===== src/rtl/mem_arb_pkg.sv =====
// Shared types for the unified memory port arbiter.
// Owner tags, arbiter states and the memory bus address width.
package mem_arb_pkg;

    localparam int MEM_ADDR_W = 16;

    typedef enum logic {
        OWN_CORE,
        OWN_HOST
    } owner_e;

    typedef enum logic [1:0] {
        IDLE,
        CORE,
        HOST,
        HOST_LOCKED
    } arb_state_e;

endpackage


===== src/rtl/mem_arb_rsp_pipe.sv =====
// Read response tracker: two-stage valid/owner shift register.
// Stage 2 lines up with memory read data arriving one cycle after the address.
module mem_arb_rsp_pipe
    import mem_arb_pkg::*;
(
    input  logic   i_clk,
    input  logic   i_rst_n,
    input  logic   i_valid,
    input  owner_e i_owner,
    output logic   o_valid,
    output owner_e o_owner
);

    logic   v1;
    owner_e own1;

    // shift the read tag toward the data return cycle
    always_ff @(posedge i_clk or negedge i_rst_n) begin
        if (!i_rst_n) begin
            v1      <= 1'b0;
            own1    <= OWN_CORE;
            o_valid <= 1'b0;
            o_owner <= OWN_CORE;
        end else begin
            v1      <= i_valid;
            own1    <= i_owner;
            o_valid <= v1;
            o_owner <= own1;
        end
    end

endmodule


===== src/rtl/mem_port_arbiter.sv =====
// Two-requester arbiter for the single unified memory port.
// Round-robin with bounded host burst lock and core code-region write guard.
module mem_port_arbiter
    import mem_arb_pkg::*;
#(
    parameter int ADDR_W    = 6,
    parameter int DATA_W    = 16,
    parameter int DATA_BASE = 32,
    parameter int MAX_BURST = 8
) (
    input  logic                  i_clk,
    input  logic                  i_rst_n,
    input  logic                  i_core_req,
    input  logic                  i_core_we,
    input  logic [ADDR_W-1:0]     i_core_addr,
    input  logic [DATA_W-1:0]     i_core_wdata,
    output logic                  o_core_gnt,
    output logic                  o_core_rvalid,
    output logic [DATA_W-1:0]     o_core_rdata,
    output logic                  o_core_err,
    input  logic                  i_host_req,
    input  logic                  i_host_we,
    input  logic                  i_host_lock,
    input  logic [ADDR_W-1:0]     i_host_addr,
    input  logic [DATA_W-1:0]     i_host_wdata,
    output logic                  o_host_gnt,
    output logic                  o_host_rvalid,
    output logic [DATA_W-1:0]     o_host_rdata,
    output logic [MEM_ADDR_W-1:0] o_memAddr,
    output logic [DATA_W-1:0]     o_memData,
    output logic                  o_memWrEnable,
    input  logic [DATA_W-1:0]     i_memData
);

    localparam int CNT_W = $clog2(MAX_BURST + 1);
    localparam logic [CNT_W-1:0]  BURST_MAX = CNT_W'(MAX_BURST);
    localparam logic [ADDR_W-1:0] BASE_A    = ADDR_W'(DATA_BASE);

    arb_state_e       state;
    arb_state_e       state_nxt;
    owner_e           last_owner;
    logic [CNT_W-1:0] burst_cnt;
    logic [CNT_W-1:0] burst_nxt;
    logic             core_sel;
    logic             host_sel;
    logic             locked;
    logic             core_bad;
    logic             issue;
    logic             iss_we;
    logic [ADDR_W-1:0] iss_addr;
    logic [DATA_W-1:0] iss_wdata;
    logic             rd_issue;
    owner_e           rd_owner;
    logic             rsp_valid;
    owner_e           rsp_owner;

    // pick at most one requester this cycle
    always_comb begin
        core_sel = 1'b0;
        host_sel = 1'b0;
        locked   = (state == HOST_LOCKED) && i_host_req && i_host_lock;
        if (locked && (burst_cnt < BURST_MAX)) begin
            host_sel = 1'b1;
        end else if (locked && i_core_req) begin
            core_sel = 1'b1;
        end else if (locked) begin
            host_sel = 1'b1;
        end else if (i_core_req && i_host_req) begin
            core_sel = (last_owner == OWN_HOST);
            host_sel = (last_owner == OWN_CORE);
        end else begin
            core_sel = i_core_req;
            host_sel = i_host_req;
        end
    end

    assign o_core_gnt = core_sel & i_rst_n;
    assign o_host_gnt = host_sel & i_rst_n;

    assign core_bad  = o_core_gnt & i_core_we & (i_core_addr < BASE_A);
    assign issue     = (o_core_gnt & ~core_bad) | o_host_gnt;
    assign iss_we    = host_sel ? i_host_we    : i_core_we;
    assign iss_addr  = host_sel ? i_host_addr  : i_core_addr;
    assign iss_wdata = host_sel ? i_host_wdata : i_core_wdata;
    assign rd_issue  = (o_core_gnt & ~i_core_we) | (o_host_gnt & ~i_host_we);
    assign rd_owner  = host_sel ? OWN_HOST : OWN_CORE;

    // next owner state and burst accounting
    always_comb begin
        state_nxt = IDLE;
        burst_nxt = '0;
        if (core_sel) begin
            state_nxt = CORE;
        end else if (host_sel && i_host_lock) begin
            state_nxt = HOST_LOCKED;
            if (i_core_req && (burst_cnt < BURST_MAX)) begin
                burst_nxt = burst_cnt + 1'b1;
            end else begin
                burst_nxt = burst_cnt;
            end
        end else if (host_sel) begin
            state_nxt = HOST;
        end
    end

    // arbiter FSM registers
    always_ff @(posedge i_clk or negedge i_rst_n) begin
        if (!i_rst_n) begin
            state      <= IDLE;
            last_owner <= OWN_HOST;
            burst_cnt  <= '0;
        end else begin
            state     <= state_nxt;
            burst_cnt <= burst_nxt;
            if (core_sel) begin
                last_owner <= OWN_CORE;
            end else if (host_sel) begin
                last_owner <= OWN_HOST;
            end
        end
    end

    // registered memory bus and write-guard error pulse
    always_ff @(posedge i_clk or negedge i_rst_n) begin
        if (!i_rst_n) begin
            o_memAddr     <= '0;
            o_memData     <= '0;
            o_memWrEnable <= 1'b0;
            o_core_err    <= 1'b0;
        end else begin
            o_core_err <= core_bad;
            if (issue) begin
                o_memAddr     <= {{(MEM_ADDR_W-ADDR_W){1'b0}}, iss_addr};
                o_memWrEnable <= iss_we;
                o_memData     <= iss_we ? iss_wdata : '0;
            end else begin
                o_memWrEnable <= 1'b0;
                o_memData     <= '0;
            end
        end
    end

    mem_arb_rsp_pipe u_rsp (
        .i_clk   (i_clk),
        .i_rst_n (i_rst_n),
        .i_valid (rd_issue),
        .i_owner (rd_owner),
        .o_valid (rsp_valid),
        .o_owner (rsp_owner)
    );

    assign o_core_rvalid = rsp_valid & (rsp_owner == OWN_CORE);
    assign o_host_rvalid = rsp_valid & (rsp_owner == OWN_HOST);
    assign o_core_rdata  = o_core_rvalid ? i_memData : '0;
    assign o_host_rdata  = o_host_rvalid ? i_memData : '0;

endmodule


===== config.mk =====
export PLATFORM = ihp-sg13g2
export DESIGN_NAME = mem_port_arbiter
export DESIGN_NICKNAME = d
export VERILOG_FILES = /design/src/rtl/mem_arb_pkg.sv /design/src/rtl/mem_arb_rsp_pipe.sv /design/src/rtl/mem_port_arbiter.sv
export SDC_FILE = /design/constraint.sdc
export NUM_CORES = 1
export LEC_CHECK = 0
export BUFFER_PORTS_ARGS = -buffer_cell sg13g2_buf_2
export CORE_ASPECT_RATIO = 2
export CORE_MARGIN = 30
export CORE_UTILIZATION = 40
export DETAILED_ROUTE_END_ITERATION = 6
export GPL_TIMING_DRIVEN = 0
export PLACE_DENSITY_LB_ADDON = 0.25
export SLEW_MARGIN = 20
export SYNTH_ARGS = -nofsm -noshare
export SYNTH_HDL_FRONTEND = slang
export SYNTH_SLANG_ARGS = --single-unit

===== constraint.sdc =====
create_clock -name i_clk -period 0.95 [get_ports i_clk]
set_input_delay 0.095 -clock i_clk [delete_from_list [all_inputs] [get_ports i_clk]]
set_output_delay 0.095 -clock i_clk [all_outputs]
set_load 0.01 [all_outputs]

==> results of run 1 <==
-- cell type report --
class,count,share of cell area [%]
plain buffers,22,4.40
clock buffers,9,2.42
clock inverters,6,0.604
inverters,24,2.42
multi-input cells,138,25.3
flip-flops and latches,34,30.9
tie cells,10,1.34
repair buffers,165,32.6
-- routing by layer --
layer   wire length (um)  share of wire (%)
Metal3              5340                 43
Metal2              6650                 54
Metal5                 0                  0
Metal4               309                2.5
-- metrics by stage --
step	util [%]	std cells	worst slack (ns)	power, mW
after floorplan	-	232	-0.0611	2.27
after global placement	55.1	357	-0.557	2.52
after detailed placement	56.7	375	-0.722	2.54
after CTS	63.4	406	-0.298	3.34
after global routing	64.9	408	-0.317	3.48
final	64.9	408	-0.249	3.35
-- registers in the layout, summed over array words and instances, names as in the netlist --
name           flops
u_rsp.o_valid      1
last_owner         1
state              2
o_core_err         1
o_memAddr          6
o_memWrEnable      1
u_rsp.o_owner      1
o_memData         16
u_rsp.v1           1
burst_cnt          4
-- cells in the mapped netlist, drive strengths merged --
library cell  number  area [sq um]
and2              36           327
mux2               3          54.4
xnor2              1          14.5
tielo              1          7.26
nand3              2          18.1
inv               24           131
nor2b              8          72.6
o21ai             21           191
a221oi             6          87.1
nand4             17           185
nand2              6          43.5
or2                6          54.4
a22oi              1          10.8
nand2b             2          18.1
a21o               1          12.7
nor2              11          79.8
a21oi              8          72.6
and3               3          38.1
nand3b             1          12.7
nor3               5          45.4
buf               26           252
dfrbpq            34          1670
-- how the worst max path moves through the flow --
stage / from / to
finish: state[1]$_DFF_PN0_ / o_host_gnt
global route: state[1]$_DFF_PN0_ / o_host_gnt
floorplan: state[0]$_DFF_PN0_ / o_memData[0]$_DFF_PN0_
global placement: i_rst_n / o_memData[10]$_DFF_PN0_
CTS: state[1]$_DFF_PN0_ / o_host_gnt
detailed placement: i_rst_n / o_memData[0]$_DFF_PN0_
-- critical path, delay by kind of cell (launching register included) --
family | cells | cell delay [ns]
muxes | 1 | 0.21
DFF | 1 | 0.18
and+or+nand+nor | 3 | 0.23
buffers and inverters | 3 | 0.25
-- power by group --
part	internal, mW	switching (mW)
sequential	2.02	0.0215
clock	0.365	0.334
combinational	0.325	0.284
-- timing repair --
item,CTS,global route
cloned,0,0
hold endpoints to repair,0,0
gates resized for setup,50,19
pin swaps,13,12
hold buffers,0,0
setup buffers,20,5
endpoints found under the setup margin,58,67
-- cell families (layout without fill, tap and decap cells) --
kind of cell,after synthesis,count (layout),synth area share [%]
buffers and inverters,50,226,11.3
DFF,34,34,49.1
xor gates and xnor gates,1,1,0.428
AOI/OAI and AO/OA,37,37,11.0
and+or+nand+nor,97,97,26.4
other,1,10,0.214
muxes,3,3,1.60
==> summary.txt, run 1 <==
GRT
  – Grt Metal3 use: 10.1%
  – Initial antenna violation count: 0
  – Metal4 GRT Util: 0%
  – GR peak layer: Metal2
  – GR Util Metal2: 18.6%
  – Tot GR Track Use: just under 7%
  – First-pass GRT wire length: around 17000 um
  – Vias in the first global route: 2037
  – Grt total ovfl: 0
  – Pin count of the biggest net entering global routing: 9

Setup path
  – Slowest cell on the critical path: mux2_2
  – CP Launch Type: flop
  – CP Class: flop to output port
  – CP max stage delay: roughly 0.21 ns
  – Reg-to-reg startpoint: state[1]$_DFF_PN0_
  – CP endpoint kind: output port
  – Worst EP required: 0.85 ns
  – CP cell instances: and3_2 -> mux2_2 -> nor2_2 -> buf_2 -> buf_8 -> nor2_2 -> buf_2
  – Worst-path maximum fanout: 4
  – Reg2Reg Depth: 8
  – Reg-to-reg setup timing slack: -0.24 ns
  – Critical path arrival: between 1 and 1.5 ns
  – FF-to-FF End: o_memData[11]$_DFF_PN0_

Pwr
  – LEAKAGE: between 200 and 250 nW
  – Cell Pwr Density: 620 nW/um^2
  – VDD IR max: between 7 and 8 mV

Finish
  – Commonest non-fill, non-tap cell in the layout: buf_2
  – Diodes inserted: 0
  – Share of post-route cells with drive strength above 1: 42.9%
  – Multi-input gate area: about 1400 sq um
  – Syn-to-layout area delta: 59.4%
  – Fillers: roughly 430
  – Flip-flop and latch area: around 1700 sq um
  – # nets final: about 470
  – Commonest cells after routing, fill and taps aside: buf_2, and2_1, buf_1, dfrbpq_1, inv_1
  – Finished Cell Area: 5410 sq um

STA
  – Unrepaired setup endpoints after global routing: true
  – Final hold vios: 0
  – Fin crit period: between 1 and 1.5 ns
  – Final TNS setup: -6.34 ns
  – Setup Viol. Count Final: between 40 and 50
  – Final Skew: approximately 0.0027 ns
  – Final Hold Slack: between 0.04 and 0.05 ns
  – Max-fanout violation count: 0
  – Slew Viols, Final: 0
  – Setup ws final: -0.249 ns
  – Fin crit share: 126%
  – Fmax: between 0.8 and 0.9 GHz
  – Worst Tran Pin Value: between 0.2 and 0.25 ns
  – Slew margin rel.: approximately nine tenths

Die
  – Initial Util: 40.7%
  – Core ar.: 8330 sq um
  – Full die area: approximately 24000 sq um
  – Chip Width: approximately 130 um
  – # rows: 34
  – Chip height: around 190 um
  – # Taps: 0
  – # IOs: 137

Synthesis
  – Post-Synthesis Cells: about 220
  – Sequential share of the synthesized area: between 40% and 50%
  – Post-Syn Area: approximately 3400 sq um
  – Synth Area per Inst: about 15 sq um
  – Syn. warnings: 1
  – Synth unique cells: 25
  – Post-synthesis register bit count: 34

CTS
  – CTS tree: done
  – Skew-Pair Late Insertion Delay: 0.22 ns
  – # H-tree levels: 3
  – TritonCTS buffer count: 9
  – Clock sinks: 34
  – Worst-path clk slew: 0.04 ns
  – CTS max path bufs: 2
  – Clk root buf: buf_4

Status
  – Status: complete, but fails checks
  – Failing checks: setup timing

Route
  – Total routed wirelength: between 10000 and 15000 um
  – DRT Pass-1 Iters: 4
  – 1st-iter DRT viols: slightly above 200
  – Via density: 5.20
  – Via count: approximately 2.1k
  – Average wire per cell in the routed design: roughly 30 um
  – Detail Route Antenna Nets: 0
  – # DRC: 0

Worst hold path
  – Hold_sp: i_core_wdata[8]
  – Worst hold path cell count: 3
  – Worst hold endpoint: o_memData[8]$_DFF_PN0_
  – Worst min-delay path class: primary input to flop

Placement
  – Final HPWL DP: between 10000 and 15000 um
  – Number of port buffers: 125
  – Post-placement cell area: between 4000 and 5000 sq um
  – RePlAce Congestion: slightly above 0.6

Flow run
  – Max_cap viols: 0
No activity file was read; power rests on OpenSTA's default activity.
==> run 2, diff against run 1 <==
==> constraint.sdc (replaced) <==
create_clock -name i_clk -period 1.1 [get_ports i_clk]
set_input_delay 0.11 -clock i_clk [delete_from_list [all_inputs] [get_ports i_clk]]
set_output_delay 0.11 -clock i_clk [all_outputs]
set_load 0.01 [all_outputs]
==> summary.txt, run 2 (synthesis gave the netlist of run 1 again) <==
Status
  – Status: complete, but fails checks
  – Failing checks: setup timing

GRT
  – Vias in the first global route: 2039 (+0.098%)
  – Tot GR Track Use: 6.99% (+0.064 points)
  – Initial antenna violation count: 0 (unchanged)
  – Grt total ovfl: 0 (unchanged)
  – First-pass GRT wire length: 17100 um (+1.8%)
  – Pin count of the biggest net entering global routing: 9 (unchanged)

Finish
  – Fillers: 460 (+6.0%)
  – Commonest non-fill, non-tap cell in the layout: buf_2
  – Syn-to-layout area delta: 52.3%
  – Max reg flops: 16 (unchanged)
  – Share of post-route cells with drive strength above 1: 40.4% (-2.4 points)
  – Largest regs: o_memData: 16 flops, o_memAddr: 6 flops, burst_cnt: 4 flops
  – Commonest cells after routing, fill and taps aside: buf_2, buf_1, and2_1, dfrbpq_1, inv_1
  – Non-filler cells, final: 403 (-1.2%)
  – Diodes inserted: 0 (unchanged)
  – Largest reg by FF count: o_memData
  – # nets final: 466 (-1.1%)
  – Final Core Density: 62.0% (-2.9 points)

STA
  – Max-fanout violation count: 0 (unchanged)
  – Final Skew: 0.00405 ns (+0.00138 ns)
  – Setup ws final: -0.106 ns (+0.143 ns)
  – Setup Viol. Count Final: 22 (-48%)
  – Final hold vios: 0 (unchanged)
  – Fin crit share: 110%
  – Slew margin rel.: 90.5% (-0.52 points)
  – Fmax: approximately 0.83 GHz
  – Fin crit period: roughly 1.2 ns
  – Worst Tran Pin Value: 0.237 ns (+0.0130 ns)
  – Slew Viols, Final: 0 (unchanged)
  – Unrepaired setup endpoints after global routing: true

Setup path
  – CP cell instances: and3_2 -> mux2_2 -> buf_4 -> o21ai_1 -> buf_4 -> buf_8 -> buf_16 -> o21ai_1
  – Slowest cell on the critical path: mux2_2
  – CP Class: flop to flop
  – CP endpoint kind: flop
  – CP top delay family: buffers and inverters
  – Worst EP required: 1.20 ns (+0.35 ns)
  – Critical path arrival: 1.30 ns (+0.20 ns)
  – Crit path buf inv count: 4 (+1)
  – Worst-path maximum fanout: 8 (+4)
  – CP max stage delay: 0.21 ns (about the same)
  – CP Launch Type: flop

Route
  – Metal2 WL: 6190 um (-6.9%)
  – DRT Pass-1 Iters: 4 (unchanged)
  – Average wire per cell in the routed design: 30.4 um (+0.82%)
  – Total routed wirelength: 12200 um (-0.41%)
  – # DRC: 0 (unchanged)
  – Via density: 5.25 (+1.1%)
  – Wire length on Metal3: 5440 um (+1.9%)
  – Via count: 2117 (-0.14%)
  – Routed wl Metal4: 618 um (+100%)
  – Detail Route Antenna Nets: 0 (unchanged)
  – 1st-iter DRT viols: 155 (-24%)

Die
  – # rows: 34 (unchanged)
  – Chip Width: 125 um (unchanged)
  – Chip height: 190 um (unchanged)
  – # IOs: 137 (unchanged)
  – Core ar.: 8330 sq um (unchanged)
  – Initial Util: 40.7% (unchanged)
  – Full die area: 23800 sq um (unchanged)
  – # Taps: 0 (unchanged)

CTS
  – CTS tree: done
  – Clock sinks: 34 (unchanged)
  – CTS max path bufs: 2 (unchanged)
  – Skew-Pair Late Insertion Delay: 0.22 ns (about the same)
  – Clk root buf: buf_4
  – # H-tree levels: 3 (unchanged)
  – Worst-path clk slew: 0.04 ns (about the same)
  – TritonCTS buffer count: 9 (unchanged)

Placement
  – Placed cells: 374 (-0.27%)
  – Final HPWL DP: 10200 um (+2.4%)
  – RePlAce Congestion: 0.604 (-2.3%)
  – Placement Setup Slack: -0.533 ns (+0.189 ns)
  – Number of port buffers: 125 (unchanged)

Pwr
  – LEAKAGE: 230 nW (+1.3%)
  – VDD IR max: 4.76 mV (-38%)
  – Cell Pwr Density: 552 nW/um^2 (-11%)

Worst hold path
  – Worst min-delay path class: primary input to flop

Flow run
  – Max_cap viols: 0 (unchanged)
==> run 2: cell count changes in the layout (fill, tap and decap cells not counted), moves of 2 or more <==
cell / delta
buf_1: +3
dfrbpq_2: -2
buf_16: -2
buf_8: -9
dfrbpq_1: +2
buf_4: +4
==> run 2: worst reg2reg max path, delay by kind of cell (launching register included) <==
kind	cells	stage delay, ns
AND/OR/NAND/NOR	1	0.15
buffers and inverters	4	0.37
multiplexers	1	0.21
flip-flops	1	0.19
AO/OA/AOI/OAI	2	0.17
==> run 2: power by group <==
| part | internal, mW | switching [mW] |
|---|---|---|
| clock | 0.316 | 0.295 |
| sequential | 1.75 | 0.0193 |
| combinational | 0.241 | 0.235 |
==> run 2: path summary, 6_finish.rpt <==
kind / slack [ns] / start / depth (start not counted) / end
min reg2reg: 0.20 / u_rsp.v1$_DFF_PN0_ / 0 / u_rsp.o_valid$_DFF_PN0_
max: -0.11 / state[1]$_DFF_PN0_ / 8 / o_memData[2]$_DFF_PN0_
min in group asynchronous: 0.13 / i_rst_n / 1 / last_owner$_DFFE_PN1P_
max in group asynchronous: 0.66 / i_rst_n / 2 / o_memAddr[1]$_DFFE_PN0P_
min: 0.06 / i_core_wdata[14] / 3 / o_memData[14]$_DFF_PN0_
max reg2reg: -0.11 / state[1]$_DFF_PN0_ / 8 / o_memData[2]$_DFF_PN0_
==> run 2: layout make-up <==
cell class                 count  area, sq um  share of cell area, %
multi-input combinational    138         1370                   26.4
inverter                      24          131                   2.53
clock buffer                   9          131                   2.53
clock inverter                 6         32.7                  0.632
timing repair buffer         161         1540                   29.8
sequential                    34         1670                   32.2
buffer                        21          227                   4.39
tie                           10         72.6                   1.40
==> run 2: repair_timing <==
action | in CTS | in global routing
endpoints found under the setup margin | 44 | 47
hold buffers | 0 | 0
gates cloned | 0 | 0
pin swaps | 4 | 5
setup buffers | 16 | 4
resized for setup | 29 | 8
==> run 2: metrics by stage <==
step / total power, mW / TNS, ns / instance area (sq um) / hold slack [ns]
2_1_floorplan: 1.96 / 0 / 3460 / 0.184
3_3_place_gp: 2.17 / -5.86 / 4590 / 0.185
3_5_place_dp: 2.20 / -7.51 / 4720 / 0.188
4_1_cts: 2.86 / -2.11 / 5150 / 0.0495
5_1_grt: 2.97 / -2.63 / 5170 / 0.0318
6_report: 2.85 / -1.12 / 5170 / 0.0571
==> run 2: metal layers <==
layer / track usage (%) / vias up / part of all wire (%)
Metal5: 0 / - / 0
Metal4: 0 / 0 / 5.0
Metal3: 10.5 / 69 / 44
Metal2: 18.4 / 944 / 51
Metal1: - / 1104 / -
==> run 3, diff against run 2 <==
--- a/config.mk
+++ b/config.mk
@@ -12,6 +12,7 @@
 export DETAILED_ROUTE_END_ITERATION = 6
 export GPL_TIMING_DRIVEN = 0
 export PLACE_DENSITY_LB_ADDON = 0.25
+export RECOVER_POWER = 100
 export SLEW_MARGIN = 20
 export SYNTH_ARGS = -nofsm -noshare
 export SYNTH_HDL_FRONTEND = slang
==> summary.txt, run 3 (synthesis gave the netlist of run 1 again) <==
STA
  – Slew Viols, Final: 0 (unchanged)
  – Setup ws final: -0.105 ns (+0.00162 ns)
  – Final Skew: 0.00419 ns (+0.000139 ns)
  – Worst Tran Pin Value: 0.228 ns (-0.00916 ns)
  – Fmax: 0.830 GHz (+0.13%)
  – Setup Viol. Count Final: 22 (unchanged)
  – Fin crit share: 110% (-0.15 points)
  – Max-fanout violation count: 0 (unchanged)
  – Slew margin rel.: 90.9% (+0.37 points)
  – Final hold vios: 0 (unchanged)
  – Unrepaired setup endpoints after global routing: true
  – Final TNS setup: -1.09 ns (+0.0296 ns)
  – Fin crit period: 1.20 ns (-0.00161 ns)

Pwr
  – LEAKAGE: 230 nW (+0.19%)
  – Comb pwr share: 16.3% (-0.4 points)
  – Sw Share: 19.3% (+0.070 points)
  – Int Power: 2.29 mW (-0.59%)
  – VDD IR max: 6.72 mV (+41%)
  – Register share of total power: 62.2% (+0.3 points)
  – Clock Power Share: 21.6% (+0.2 points)
  – Power, Total: 2.84 mW (-0.50%)
  – Switch Pwr: 549 uW (-0.14%)
  – Cell Pwr Density: 556 nW/um^2 (+0.74%)

Route
  – Via count: 2130 (+0.61%)
  – Metal2 WL: 6210 um (+0.34%)
  – Detail Route Antenna Nets: 0 (unchanged)
  – Max Used Layer: Metal4
  – 1st-iter DRT viols: 149 (-3.9%)
  – # DRC: 0 (unchanged)
  – Routed wl Metal4: 591 um (-4.4%)
  – Average wire per cell in the routed design: 30.4 um (about the same)
  – DRT Pass-1 Iters: 4 (unchanged)
  – Via density: 5.29 (+0.61%)
  – Total routed wirelength: 12200 um (about the same)
  – Wire length on Metal3: 5430 um (about the same)

Setup path
  – CP Launch Type: flop
  – CP endpoint kind: flop
  – FF-to-FF End: o_memData[2]$_DFF_PN0_
  – Critical path arrival: 1.30 ns (about the same)
  – Worst-path maximum fanout: 8 (unchanged)
  – Reg2Reg Depth: 8 (unchanged)
  – Crit path launch: state[1]$_DFF_PN0_
  – Reg-to-reg startpoint: state[1]$_DFF_PN0_
  – Reg-to-reg setup timing slack: -0.10 ns (about the same)
  – CP Class: flop to flop
  – Crit path to: o_memData[2]$_DFF_PN0_
  – Worst EP required: 1.20 ns (about the same)

Status
  – Status: complete, but fails checks
  – Failing checks: setup timing

CTS
  – CTS Hold Bufs: 0 (unchanged)
  – Skew-Pair Late Insertion Delay: 0.22 ns (about the same)
  – Clk root buf: buf_4
  – Clock sinks: 34 (unchanged)
  – CTS tree: done
  – TritonCTS buffer count: 9 (unchanged)
  – Worst-path clk slew: 0.04 ns (about the same)
  – CTS max path bufs: 2 (unchanged)
  – # H-tree levels: 3 (unchanged)

Flow run
  – Max_cap viols: 0 (unchanged)

GRT
  – First-pass GRT wire length: 17100 um (unchanged)
  – Pin count of the biggest net entering global routing: 9 (unchanged)
  – Vias in the first global route: 2039 (unchanged)
  – Initial antenna violation count: 0 (unchanged)
  – Grt total ovfl: 0 (unchanged)
  – Tot GR Track Use: 6.99% (unchanged)

Finish
  – Diodes inserted: 0 (unchanged)
  – Syn-to-layout area delta: 50.4%
  – Flip-flop and latch area: 1670 sq um (unchanged)
  – Largest regs: o_memData: 16 flops, o_memAddr: 6 flops, burst_cnt: 4 flops
  – Largest reg by FF count: o_memData
  – Share of post-route cells with drive strength above 1: 32.8% (-7.7 points)
  – Multi-input gate area: 1360 sq um (-0.40%)
  – Fillers: 473 (+2.8%)
  – # nets final: 466 (unchanged)
  – Commonest cells after routing, fill and taps aside: buf_2, buf_1, and2_1, dfrbpq_1, inv_1
  – Max reg flops: 16 (unchanged)
  – Commonest non-fill, non-tap cell in the layout: buf_2

Placement
  – Number of port buffers: 125 (unchanged)
  – RePlAce Congestion: 0.604 (unchanged)
  – Final HPWL DP: 10200 um (unchanged)
  – Placement Setup Slack: -0.533 ns (unchanged)

Die
  – # IOs: 137 (unchanged)
  – Core ar.: 8330 sq um (unchanged)
  – Chip height: 190 um (unchanged)
  – # rows: 34 (unchanged)
  – Full die area: 23800 sq um (unchanged)
  – # Taps: 0 (unchanged)
  – Chip Width: 125 um (unchanged)
  – Initial Util: 40.7% (unchanged)

Worst hold path
  – Worst min-delay path class: primary input to flop
  – Worst hold path cell count: 3 (unchanged)
[run 3: repair_timing]
action | 4_1_cts | 5_1_grt
setup buffers | 16 | 4
endpoints found under the setup margin | 44 | 47
pin swaps | 4 | 5
resized for setup | 29 | 8
[run 3: per-layer routing]
metal / vias to the layer above / track usage [%]
Metal3: 74 / 10.5
Metal5: - / 0
Metal4: 0 / 0
Metal1: 1104 / -
Metal2: 952 / 18.4
[run 3: stage by stage]
step	util, %	area, sq um	hold WS, ns	cells
6_report	61.3	5100	0.0576	403
5_1_grt	61.3	5100	0.0318	403
4_1_cts	61.8	5150	0.0495	402
3_5_place_dp	56.6	4720	0.188	374
3_3_place_gp	55.1	4590	0.185	357
2_1_floorplan	-	3460	0.184	232
[run 3: worst min path at each step]
| stage | start | to |
|---|---|---|
| CTS | i_core_wdata[8] | o_memData[8]$_DFF_PN0_ |
| floorplan | u_rsp.v1$_DFF_PN0_ | u_rsp.o_valid$_DFF_PN0_ |
| global route | i_core_wdata[13] | o_memData[13]$_DFF_PN0_ |
| finish | i_host_wdata[4] | o_memData[4]$_DFF_PN0_ |
| detailed placement | u_rsp.v1$_DFF_PN0_ | u_rsp.o_valid$_DFF_PN0_ |
| global placement | u_rsp.v1$_DFF_PN0_ | u_rsp.o_valid$_DFF_PN0_ |
[run 3: worst max-delay path: stages, from the launching register on]
cell and delay, ns:
dfrbpq_1 0.19, and3_2 0.15, mux2_2 0.21, buf_4 0.09
o21ai_1 0.10, buf_4 0.13, buf_8 0.08, buf_16 0.07
o21ai_1 0.07
[run 3: power groups by stage]
stage / clock (mW) / combinational (mW) / sequential, mW
detailed placement: 0 / 0.416 / 1.78
floorplan: 0 / 0.169 / 1.79
global placement: 0 / 0.390 / 1.78
finish: 0.612 / 0.462 / 1.76
CTS: 0.619 / 0.471 / 1.77
global route: 0.684 / 0.507 / 1.77
[run 3: final cells by class]
| type | instances | area share (%) |
|---|---|---|
| clock inverters | 6 | 0.640 |
| repair buffers | 161 | 29.1 |
| clock buffers | 9 | 2.56 |
| tie cells | 10 | 1.42 |
| plain buffers | 21 | 4.41 |
| flip-flops and latches | 34 | 32.6 |
| inverters | 24 | 2.56 |
| multi-input cells | 138 | 26.7 |
